### src/rtl/outport_tx_fifo.sv
// Port-write transmitter: buffers processor writes into four per-channel FIFOs
// and delivers them to the external world with a valid/acknowledge handshake.
module outport_tx_fifo #(
    parameter int WIDTH = 8,
    parameter int DEPTH = 4,
    parameter int PTRW  = 2
) (
    input  logic             clk,
    input  logic             Reset,
    input  logic             OUTportWrite,
    input  logic [1:0]       PortSel,
    input  logic [WIDTH-1:0] Datain,
    output logic [3:0]       PortFull,
    output logic [3:0]       Overflow,
    input  logic [3:0]       OvfClear,
    output logic [WIDTH-1:0] OutExtWorld1,
    output logic [WIDTH-1:0] OutExtWorld2,
    output logic [WIDTH-1:0] OutExtWorld3,
    output logic [WIDTH-1:0] OutExtWorld4,
    output logic [3:0]       OutValid,
    input  logic [3:0]       OutAck
);

    localparam logic [PTRW:0] FULL_COUNT = (PTRW + 1)'(DEPTH);

    logic [WIDTH-1:0] headOut_s [4];

    for (genvar ch = 0; ch < 4; ch++) begin : gCh
        logic [WIDTH-1:0] mem_r [DEPTH];
        logic [PTRW-1:0]  wrPtr_r;
        logic [PTRW-1:0]  rdPtr_r;
        logic [PTRW-1:0]  rdPtrNext_s;
        logic [PTRW:0]    count_r;
        logic [PTRW:0]    countNext_s;
        logic             valid_r;
        logic             full_r;
        logic             ovf_r;
        logic [WIDTH-1:0] head_r;
        logic [WIDTH-1:0] headNext_s;
        logic             sel_s;
        logic             pop_s;
        logic             push_s;
        logic             drop_s;

        // Next-state decode: push/pop/drop and the post-edge head byte
        always_comb begin
            sel_s       = OUTportWrite && (PortSel == 2'(ch));
            pop_s       = valid_r && OutAck[ch];
            push_s      = sel_s && (!full_r || pop_s);
            drop_s      = sel_s && full_r && !pop_s;
            rdPtrNext_s = pop_s ? (rdPtr_r + PTRW'(1)) : rdPtr_r;
            if (push_s && !pop_s) begin
                countNext_s = count_r + (PTRW + 1)'(1);
            end else if (pop_s && !push_s) begin
                countNext_s = count_r - (PTRW + 1)'(1);
            end else begin
                countNext_s = count_r;
            end
            // A byte written this edge into the slot that becomes the head bypasses the memory
            if (countNext_s == (PTRW + 1)'(0)) begin
                headNext_s = head_r;
            end else if (push_s && (wrPtr_r == rdPtrNext_s)) begin
                headNext_s = Datain;
            end else begin
                headNext_s = mem_r[rdPtrNext_s];
            end
        end

        // Channel state and registered outputs
        always_ff @(posedge clk) begin
            if (!Reset) begin
                wrPtr_r <= '0;
                rdPtr_r <= '0;
                count_r <= '0;
                valid_r <= 1'b0;
                full_r  <= 1'b0;
                ovf_r   <= 1'b0;
                head_r  <= '0;
            end else begin
                if (push_s) begin
                    mem_r[wrPtr_r] <= Datain;
                    wrPtr_r        <= wrPtr_r + PTRW'(1);
                end
                rdPtr_r <= rdPtrNext_s;
                count_r <= countNext_s;
                valid_r <= (countNext_s != (PTRW + 1)'(0));
                full_r  <= (countNext_s == FULL_COUNT);
                head_r  <= headNext_s;
                if (drop_s) begin
                    ovf_r <= 1'b1;
                end else if (OvfClear[ch]) begin
                    ovf_r <= 1'b0;
                end else begin
                    ovf_r <= ovf_r;
                end
            end
        end

        assign OutValid[ch]  = valid_r;
        assign PortFull[ch]  = full_r;
        assign Overflow[ch]  = ovf_r;
        assign headOut_s[ch] = head_r;
    end

    assign OutExtWorld1 = headOut_s[0];
    assign OutExtWorld2 = headOut_s[1];
    assign OutExtWorld3 = headOut_s[2];
    assign OutExtWorld4 = headOut_s[3];

endmodule
### config.mk
export PLATFORM = asap7
export DESIGN_NAME = outport_tx_fifo
export DESIGN_NICKNAME = d
export VERILOG_FILES = /design/src/rtl/outport_tx_fifo.sv
export SDC_FILE = /design/constraint.sdc
export NUM_CORES = 1
export LEC_CHECK = 0
export BUFFER_PORTS_ARGS = -buffer_cell BUFx2_ASAP7_75t_R
export CAP_MARGIN = 20
export CORE_MARGIN = 0.5
export CORE_UTILIZATION = 58
export CORNER = BC
export CTS_CLUSTER_SIZE = 30
export DETAILED_ROUTE_END_ITERATION = 7
export HOLD_SLACK_MARGIN = 8.0
export PLACE_DENSITY = 0.88
export SYNTH_ARGS = -nofsm -noshare
export SYNTH_HDL_FRONTEND = slang
export SYNTH_SLANG_ARGS = --single-unit
### constraint.sdc
# times in ps, capacitances in fF
create_clock -name clk -period 760 [get_ports clk]
set_clock_uncertainty 15 [all_clocks]
set_input_delay 152 -clock clk [delete_from_list [all_inputs] [get_ports clk]]
set_output_delay 152 -clock clk [all_outputs]
set_load 5 [all_outputs]
==> results.cfg, run 1 <==
[layout]
drive_above_1_share_pct = 39.5
finalInstanceArea_um2 = 160
final_cell_mix = DFFHQNx1, OA21x2, NAND2x1
final_common_cell = DFFHQNx1
areaGrowthSynthToFinish_pct = 3.36
finalNonFillerCells = 1292
layout.nets = 1180
fin_util_pct = 60.7
diodes = 0

[power]
p_sw_share_pct = 32.0
p_comb_share_pct = 32.7
power_density_nw_per_um2 = 8390
ir_drop_mv = 3.96
power_switching_uw = 431
power.share.sequential_pct = 42.3
power.internal_uw = 914
leakage_nw = 105
power_frac_clock_pct = 24.9

[place]
dp_hpwl_um = 1940
place.gp.congestion = 0.576
dpl_cell_area_um2 = 154
place_inst = 1260
portBuffers = 64

[setup_path]
cp.required_ps = 797
path_cells = BUFx2 -> INVx2 -> OR3x1 -> AO21x1 -> OR3x1 -> NAND2x1 -> OA21x2
crit_path_start_kind = input port
crit_buf_inv = 2
crit_family = simple AND/OR/NAND/NOR gates
cp-endpoint = gCh[1].mem_r[2][6]$_DFFE_PP_
worstPathMaxFanout = 40
critical_path.startpoint = Reset
r2r_cells = 5
cp-end-kind = flip-flop
timing.rr.start = gCh[0].valid_r$_SDFF_PN0_
r2r_slack_ps = 461
arrival_ps = 425
worstSetupPathType = in -> reg
crit_cells = 7
timing.rr.end = OutExtWorld1[7]$_SDFFE_PN0N_
cp_slowest_cell = OR3x1
slowest_delay_ps = 62
crit_top_cell = OR3x1

[timing]
worst_pin_slew_ps = 137
setup_violations = 0
fin_crit_sh_pct = 51.0
finalCriticalPeriod_ps = 387
fmax_ghz = 2.58
relSlewSlack_pct = 57.1
rsz0062_at_grt = no
drv_slew = 0
hold_viol_final = 0
fin_setup_tns_ps = 0

[grt]
grt_pass1_vias = 9267
track_usage_pct = 11.6
grt_overflow = 0
grt_pass1_wl_um = 4590
grt_start_max_net_pins = 41

[clock_network]
cts_hold_buffers = 0
path_clk_slew_ps = 15
cts_resized = 0
h-tree-depth = 4
clock_latency_ps = 65
cts_tree = built
clk_path_buf_depth = 2
post-cts-setup-buffers = 0
cts_buffers = 17
numClockSinks = 200
clock-root-buffer = BUFx4

[detailed_routing]
top_layer = M5
drt_first_iter_violations = 268
m3_length_um = 1430
drt-m2-wl_um = 1060
drc = 0
final_antenna_net_count = 0
firstDrtPassIters = 4
routedWlPerCell_um = 2.23
vias = 10700
m4WireLength_um = 348
routed_wirelength_um = 2880
drt-vias-per-instance = 8.27

[outcome]
status = completed

[floorplanning]
coreArea_um2 = 264
start_util_pct = 58.7
die_w_um = 17.4
fp.dieH_um = 17.4
io-pin-count = 65
die-area_um2 = 301
num_rows = 60

[worst_hold_path]
hold_class = reg -> reg
hold_path_depth = 2

[synthesis]
yosysWarnings = 1
syn-num-nets = 1210
synth_area_um2 = 155
syn_avg_cell_area_um2 = 0.131
synth_cell_type_count = 37
ys_ff_latch = 200
ys_seq_area_share_pct = 37.6
netlist_instances = 1189

[job]
cap_violations = 0
==> metrics by stage <==
stage	hold WS (ps)	power, mW	setup WS, ps
floorplan	28.3	0.967	403
global placement	28.2	1.02	316
finish	28.4	1.35	373
detailed placement	28.4	1.02	313
CTS	28.7	1.34	381
global route	29.9	1.38	365
==> worst min-delay path: stages (launching register included) <==
cell	delay, ps
DFFHQNx1	35
INVx1	6
AO32x1	14
==> flip-flops by register name, indices dropped and copies added (netlist names) <==
signal / flops
gCh.ovf_r: 4
gCh.valid_r: 4
OutExtWorld2: 8
OutExtWorld3: 8
OutExtWorld4: 8
OutExtWorld1: 8
gCh.rdPtr_r: 8
gCh.count_r: 12
gCh.wrPtr_r: 8
gCh.full_r: 4
gCh.mem_r: 128
==> final cells by class <==
cell class,instances,area (um^2)
Clock buffer,22,4.34
Clock inverter,10,1.78
Fill cell,1252,104
Inverter,89,4.05
Multi-Input combinational cell,787,83.7
Sequential cell,200,58.3
Tap cell,120,3.50
Timing Repair Buffer,64,4.67
==> cells in the mapped netlist <==
master    count  share of area, %
AO221x1      14               1.3
OR5x1         2              0.15
AO211x2      23               3.5
AO21x1       34               1.9
OAI21x1      22               1.7
OR4x1        34               2.2
BUFx3        17              0.96
AO32x1       34               2.6
BUFx12f       1              0.17
NOR3x2        1              0.19
INVx5         1             0.066
OA211x2      79               5.9
BUFx6f        3              0.28
BUFx2        88               4.1
NAND2x2       1             0.094
INVx3         1             0.047
BUFx4f        4              0.30
OR2x2        27               1.5
OA22x2        1             0.094
AND2x2       39               2.2
DFFHQNx1    200                38
OAI22x1       3              0.28
XOR2x2        9              0.93
NOR2x1       32               1.8
NAND2x1     149               8.4
OR4x2         1             0.075
NOR3x1        5              0.52
XNOR2x1       1              0.11
OR3x1        46               2.6
INVx2         5              0.19
XNOR2x2      22               2.3
OA21x2      157                10
INVx1        82               2.3
NAND3x1       4              0.41
AOI21x1       3              0.23
AND4x1       22               1.4
AND3x1       22               1.2
==> power groups by stage <==
stage          clock, mW  sequential, mW  combinational (mW)
6_report           0.335           0.570               0.440
5_1_grt            0.345           0.573               0.457
4_1_cts            0.335           0.570               0.440
3_5_place_dp           0           0.584               0.438
3_3_place_gp           0           0.583               0.433
2_1_floorplan          0           0.568               0.398
==> layer usage <==
| layer | vias to the layer above | GRT usage (%) |
|---|---|---|
| M7 | - | 0 |
| M6 | 0 | 0 |
| M5 | 0 | 1.96 |
| M4 | 58 | 2.40 |
| M3 | 712 | 23.1 |
| M2 | 5834 | 28.9 |
| M1 | 4084 | - |
==> how the worst min path moves through the flow <==
| stage | from | to | slack [ps] |
|---|---|---|---|
| 5_1_grt | OutExtWorld4[0]$_SDFFE_PN0N_ | OutExtWorld4[0]$_SDFFE_PN0N_ | 30 |
| 2_1_floorplan | gCh[0].mem_r[3][0]$_DFFE_PP_ | gCh[0].mem_r[3][0]$_DFFE_PP_ | 28 |
| 4_1_cts | OutExtWorld1[3]$_SDFFE_PN0N_ | OutExtWorld1[3]$_SDFFE_PN0N_ | 29 |
| 3_5_place_dp | OutExtWorld1[3]$_SDFFE_PN0N_ | OutExtWorld1[3]$_SDFFE_PN0N_ | 28 |
| 6_report | OutExtWorld1[3]$_SDFFE_PN0N_ | OutExtWorld1[3]$_SDFFE_PN0N_ | 28 |
| 3_3_place_gp | OutExtWorld4[1]$_SDFFE_PN0N_ | OutExtWorld4[1]$_SDFFE_PN0N_ | 28 |
==> logic make-up (layout without fill, tap and decap cells) <==
family                 count (synthesis)  in the layout  share of synthesized area [%]
AO/OA/AOI/OAI                        370            370                           27.8
buffers and inverters                202            185                           8.46
AND/OR/NAND/NOR                      385            385                           22.9
flip-flops                           200            200                           37.6
XOR/XNOR                              32             32                           3.32
Power figures use the tool's default switching activity.
==> run 2, diff against run 1 <==
--- a/config.mk
+++ b/config.mk
@@ -5,15 +5,16 @@
 export SDC_FILE = /design/constraint.sdc
 export NUM_CORES = 1
 export LEC_CHECK = 0
+export ABC_AREA = 1
 export BUFFER_PORTS_ARGS = -buffer_cell BUFx2_ASAP7_75t_R
 export CAP_MARGIN = 20
 export CORE_MARGIN = 0.5
-export CORE_UTILIZATION = 58
+export CORE_UTILIZATION = 56
 export CORNER = BC
 export CTS_CLUSTER_SIZE = 30
 export DETAILED_ROUTE_END_ITERATION = 7
 export HOLD_SLACK_MARGIN = 8.0
-export PLACE_DENSITY = 0.88
+export PLACE_DENSITY = 0.89
 export SYNTH_ARGS = -nofsm -noshare
 export SYNTH_HDL_FRONTEND = slang
 export SYNTH_SLANG_ARGS = --single-unit
==> constraint.sdc (replaced) <==
# times in ps, capacitances in fF
create_clock -name clk -period 322 [get_ports clk]
set_clock_uncertainty 15 [all_clocks]
set_input_delay 64.4 -clock clk [delete_from_list [all_inputs] [get_ports clk]]
set_output_delay 64.4 -clock clk [all_outputs]
set_load 5 [all_outputs]
==> run 2 against run 1 <==
- hold slack worse by 18 ps
- non-clock buffer count up 45
- register-to-register slack worse by 410 ps
- final cell count up 17%
- count of clock-buffer cells in the layout up 4
- first-iteration DRC count down 4.5%
- routed wire length up 5.9%
==> results.cfg, run 2 <==
[synthesis]
ys_ff_latch = 200
yosysMostFrequentCell = NOR2x1
yosysWarnings = 1
synth_ff_type = DFFHQNx1
synth-async-reset-ratio_pct = 0
ys_top_cells_by_count = NOR2x1, DFFHQNx1, NAND2x1, OAI21x1, AO21x1
syn_avg_cell_area_um2 = 0.128
synth_cell_type_count = 24
synth_top_area_cell = DFFHQNx1
synth_area_um2 = 173
syn-num-nets = 1367
ys_seq_area_share_pct = 33.7
synthTopCellsByArea = DFFHQNx1, NOR2x1, OAI21x1, NAND2x1, NOR3x1
synth_top_area_share_pct = 33.7
netlist_instances = 1346

[setup_path]
timing.rr.start = gCh[0].valid_r$_SDFF_PN0_
critical_path.startpoint = gCh[0].valid_r$_SDFF_PN0_
cp.required_ps = 363
path_cells = INVx2 -> NAND2x2 -> OAI21x1 -> XOR2x2 -> NAND2x2 -> NAND2x1 -> NAND2x1 -> NOR2x1 -> NOR2x2
crit_path_start_kind = flip-flop
worstPathMaxFanout = 9
worstSetupPathType = reg -> reg
arrival_ps = 312
slowest_delay_ps = 50
crit_buf_inv = 1
cp-end-kind = flip-flop
crit_family = simple AND/OR/NAND/NOR gates
cp_slowest_cell = DFFHQNx1

[grt]
grt_start_max_net_pins = 21
track_usage_pct = 11.0
grt_overflow = 0
grt_pass1_wl_um = 4930
grt_pass1_vias = 10100

[clock_network]
post-cts-setup-buffers = 0
numClockSinks = 200
cts_tree = built
cts_buffers = 17
clock-root-buffer = BUFx4
clock_latency_ps = 68
h-tree-depth = 4
path_clk_slew_ps = 17
clk_path_buf_depth = 2

[layout]
largest_register_ff_count = 128
layout.nets = 1390
top_regs = gCh.mem_r: 128 flops, gCh.count_r: 12 flops
final_common_cell = NOR2x1
final_cell_mix = NOR2x1, DFFHQNx1, NAND2x1
areaGrowthSynthToFinish_pct = 6.35
largest_register = gCh.mem_r
diodes = 0
drive_above_1_share_pct = 17.0

[power]
leakage_nw = 113
power_density_nw_per_um2 = 20900
ir_drop_mv = 6.68

[timing]
relSlewSlack_pct = 67.1
hold_viol_final = 0
finalWorstSetupSlack_ps = 51.1
fin_setup_tns_ps = 0
fmax_ghz = 3.69
finalCriticalPeriod_ps = 271
rsz0062_at_grt = no
setup_violations = 0
worst_pin_slew_ps = 105
drv_slew = 0
fin_crit_sh_pct = 84.1
whs_ps = 10.8

[floorplanning]
coreArea_um2 = 302
fp.dieH_um = 18.6
die_w_um = 18.6
num_rows = 64
die-area_um2 = 345
start_util_pct = 57.2
io-pin-count = 65

[detailed_routing]
m3_length_um = 1560
firstDrtPassIters = 4
drt-m2-wl_um = 1130
drt_first_iter_violations = 256
routed_wirelength_um = 3050
final_antenna_net_count = 0
routedWlPerCell_um = 2.02
drt-vias-per-instance = 7.25
drc = 0
m4WireLength_um = 309
vias = 10900

[job]
cap_violations = 0

[place]
dp_slack_ps = 13.1
dp_hpwl_um = 2140
portBuffers = 64
place.gp.congestion = 0.559

[outcome]
status = completed

[worst_hold_path]
min_from = OvfClear[1]
hold_class = in -> reg
## run 2: cell count changes after synthesis, sizes merged, moves of 28 or more
cell | before | now
AND2 | 39 | 11
AO21 | 34 | 119
AO32 | 34 | 0
AOI21 | 3 | 90
NAND3 | 4 | 50
NOR2 | 32 | 243
NOR3 | 6 | 71
OA21 | 157 | 25
OA211 | 79 | 0
OAI21 | 22 | 130
OR3 | 46 | 0
OR4 | 35 | 0
## run 2: cell type report
class                      count  area (um^2)
sequential                   200         58.3
inverter                      95         4.33
clock buffer                  26         5.85
clock inverter                 6         1.08
tap                          128         3.73
multi-input combinational    946          102
timing repair buffer         109         8.92
fill                        1393          118
## run 2: where the power goes
part,switching [mW],total (mW),internal [mW]
registers,0.147,1.39,1.24
clock network,0.373,0.904,0.531
logic,0.954,1.54,0.589
total,1.47,3.84,2.36
## run 2: cells by family after synthesis
| logic type | share of synthesized area, % |
|---|---|
| AO/OA/AOI/OAI | 22.3 |
| XOR/XNOR | 1.67 |
| buffers and inverters | 7.48 |
| flip-flops | 33.7 |
| AND/OR/NAND/NOR | 34.8 |
## run 2: layer usage
| metal | global-route usage, % | vias up | share of wire, % |
|---|---|---|---|
| M7 | 0 | - | 0 |
| M6 | 0 | 0 | 0 |
| M5 | 1.74 | 0 | 1.4 |
| M4 | 2.01 | 55 | 10 |
| M3 | 23.4 | 546 | 51 |
| M2 | 26.1 | 5945 | 37 |
| M1 | - | 4402 | - |
## run 2: per-stage QoR
stage | cells | power, mW | utilization, % | area [um^2]
final | 1510 | 3.84 | 60.8 | 184
after floorplan | 1346 | 2.77 | - | 173
after CTS | 1510 | 3.84 | 60.8 | 184
after global routing | 1510 | 3.94 | 60.8 | 184
after detailed placement | 1476 | 2.96 | 58.5 | 177
after global placement | 1476 | 2.94 | 58.5 | 177
## run 2: worst paths after layout
path | to | slack [ps] | cells after the start
max | OutExtWorld1[0]$_SDFFE_PN0N_ | 51 | 9
min | gCh[1].ovf_r$_SDFFE_PN0P_ | 11 | 4
max reg2reg | OutExtWorld1[0]$_SDFFE_PN0N_ | 51 | 9
min reg2reg | OutExtWorld4[5]$_SDFFE_PN0N_ | 31 | 3
## run 2: tightest hold or removal path, cell delays in order
cell and delay [ps]:
BUFx2 10, BUFx2 12, NOR2x1 5, OA21x2 15
## run 2: repair_timing
action | in CTS | in global routing
resized for setup | 0 | 0
endpoints found under the setup margin | 0 | 0
hold buffers | 2 | 0
hold endpoints to repair | 2 | 0
==> run 3, diff against run 2 <==
--- a/config.mk
+++ b/config.mk
@@ -9,12 +9,12 @@
 export BUFFER_PORTS_ARGS = -buffer_cell BUFx2_ASAP7_75t_R
 export CAP_MARGIN = 20
 export CORE_MARGIN = 0.5
-export CORE_UTILIZATION = 56
+export CORE_UTILIZATION = 58
 export CORNER = BC
 export CTS_CLUSTER_SIZE = 30
 export DETAILED_ROUTE_END_ITERATION = 7
 export HOLD_SLACK_MARGIN = 8.0
-export PLACE_DENSITY = 0.89
+export PLACE_DENSITY = 0.88
 export SYNTH_ARGS = -nofsm -noshare
 export SYNTH_HDL_FRONTEND = slang
 export SYNTH_SLANG_ARGS = --single-unit
==> constraint.sdc (replaced) <==
# times in ps, capacitances in fF
create_clock -name clk -period 270 [get_ports clk]
set_clock_uncertainty 15 [all_clocks]
set_input_delay 54 -clock clk [delete_from_list [all_inputs] [get_ports clk]]
set_output_delay 54 -clock clk [all_outputs]
set_load 5 [all_outputs]
==> run 3 against run 2 <==
- register-to-register slack got worse by 35 ps
- non-clock buffer count increased by 33
- sequential share of layout area decreased by 0.53 points
- final cell count increased by 2.1%
- sequential power increased by 19%
- via count increased by 0.54%
- global-route usage increased by 0.24 points
- maximum frequency increased by 6.6%
- routed wire length decreased by 0.46%
- worst setup slack got worse by 35 ps
- power increased by 18%
- critical endpoint unchanged
- largest cell class unchanged
- largest power group unchanged
- highest routed layer unchanged
==> results.cfg, run 3 (synthesis results as in run 2) <==
[setup_path]
timing.rr.end = OutExtWorld1[0]$_SDFFE_PN0N_
crit_path_start_kind = flip-flop
r2r_cells = 10
worstSetupPathType = reg -> reg
cp.required_ps = 310
worstPathMaxFanout = 9
r2r_slack_ps = 16
cp-end-kind = flip-flop
timing.rr.start = gCh[0].valid_r$_SDFF_PN0_
arrival_ps = 294

[clock_network]
h-tree-depth = 4
cts_buffers = 17
numClockSinks = 200
clk_path_buf_depth = 2
post-cts-setup-buffers = 0
clock-root-buffer = BUFx4
cts_resized = 0
path_clk_slew_ps = 18
clock_latency_ps = 66
cts_tree = built

[place]
dp_hpwl_um = 2140
place.gp.congestion = 0.557
portBuffers = 64
dp_slack_ps = 3.91

[grt]
grt_overflow = 0
grt_pass1_wl_um = 5000
track_usage_pct = 11.3
grt_start_max_net_pins = 21
grt_pass1_vias = 10300

[layout]
multi_input_area_um2 = 102
largest_register_ff_count = 128
largest_register = gCh.mem_r
diodes = 0
top_regs = gCh.mem_r: 128 flops, gCh.count_r: 12 flops
areaGrowthSynthToFinish_pct = 8.15
final_common_cell = NOR2x1
drive_above_1_share_pct = 18.9
nFillCells = 1389
final_cell_mix = NOR2x1, DFFHQNx1, NAND2x1
layout.nets = 1423
seqCellArea_um2 = 58.3

[timing]
fin_setup_tns_ps = 0
rsz0062_at_grt = no
worst_pin_slew_ps = 83.9
fmax_ghz = 3.94
setup_violations = 0
finalWorstSetupSlack_ps = 15.9
fin_crit_sh_pct = 94.1
finalCriticalPeriod_ps = 254
relSlewSlack_pct = 73.8
hold_viol_final = 0
drv_slew = 0

[detailed_routing]
vias = 11000
drt_first_iter_violations = 205
routed_wirelength_um = 3040
drc = 0
firstDrtPassIters = 4
m4WireLength_um = 264
final_antenna_net_count = 0
drt-m2-wl_um = 1180
drt-vias-per-instance = 7.14
m3_length_um = 1550
routedWlPerCell_um = 1.97

[floorplanning]
num_rows = 63
fp.dieH_um = 18.3
start_util_pct = 59.0
die-area_um2 = 334
io-pin-count = 65
die_w_um = 18.3
coreArea_um2 = 293

[power]
leakage_nw = 117
ir_drop_mv = 8.35
power_density_nw_per_um2 = 24200

[worst_hold_path]
min_from = OutAck[0]
min_to = gCh[0].ovf_r$_SDFFE_PN0P_
hold_class = in -> reg
hold_path_depth = 4

[outcome]
status = completed

[job]
cap_violations = 0
[run 3: repair_timing]
action,CTS,global route
hold buffers,6,0
setup endpoints to repair,0,0
hold endpoints to repair,4,0
[run 3: critical path, cell delays in order, from the launching register on]
cell and delay (ps):
DFFHQNx1 52, INVx2 18, AOI21x1 19, NOR2x1 22, NAND2x1 20, OAI21x1 12, NAND2x1 17, AND3x1 24
BUFx6f 17, NOR2x1 14, NOR2x2 8
[run 3: layout make-up]
type | count | area share (%)
multi-input cells | 946 | 54.4
flip-flops and latches | 200 | 31.2
repair buffers | 142 | 6.97
inverters | 95 | 2.32
clock buffers | 20 | 2.31
well taps | 126 | 1.96
clock inverters | 12 | 0.896
[run 3: worst max-delay path by stage]
stage / start / to / slack (ps) / depth (start not counted)
global placement: OUTportWrite / OutExtWorld2[0]$_SDFFE_PN0N_ / 7 / 10
floorplan: PortSel[1] / OutExtWorld1[4]$_SDFFE_PN0N_ / 15 / 12
detailed placement: OUTportWrite / OutExtWorld2[3]$_SDFFE_PN0N_ / 4 / 10
global route: gCh[1].valid_r$_SDFF_PN0_ / OutExtWorld2[4]$_SDFFE_PN0N_ / 8 / 9
finish: gCh[0].valid_r$_SDFF_PN0_ / OutExtWorld1[0]$_SDFFE_PN0N_ / 16 / 10
CTS: gCh[1].valid_r$_SDFF_PN0_ / OutExtWorld2[4]$_SDFFE_PN0N_ / 19 / 9
[run 3: power breakdown]
group | switching [mW] | total (mW) | internal (mW)
Combinational | 1.14 | 1.89 | 0.749
Clock | 0.478 | 0.974 | 0.495
Sequential | 0.174 | 1.66 | 1.48
Total | 1.79 | 4.52 | 2.73
[run 3: per-layer routing]
layer | vias up | GRT usage [%] | share of wire, %
M1 | 4467 | - | -
M2 | 5974 | 27.2 | 39
M3 | 516 | 23.4 | 51
M4 | 50 | 2.01 | 8.7
M5 | 0 | 2.00 | 1.4
M6 | 0 | 0 | 0
M7 | - | 0 | 0
[run 3: stage by stage]
| step | instances | instance area [um^2] | hold slack [ps] | utilization (%) | power [mW] |
|---|---|---|---|---|---|
| 3_3_place_gp | 1503 | 181 | 31.1 | 61.6 | 3.56 |
| 2_1_floorplan | 1346 | 173 | 31.7 | - | 3.31 |
| 6_report | 1541 | 187 | 15.7 | 63.8 | 4.52 |
| 3_5_place_dp | 1503 | 181 | 31.6 | 61.6 | 3.59 |
| 4_1_cts | 1541 | 187 | 15.3 | 63.8 | 4.54 |
| 5_1_grt | 1541 | 187 | 15.2 | 63.8 | 4.65 |
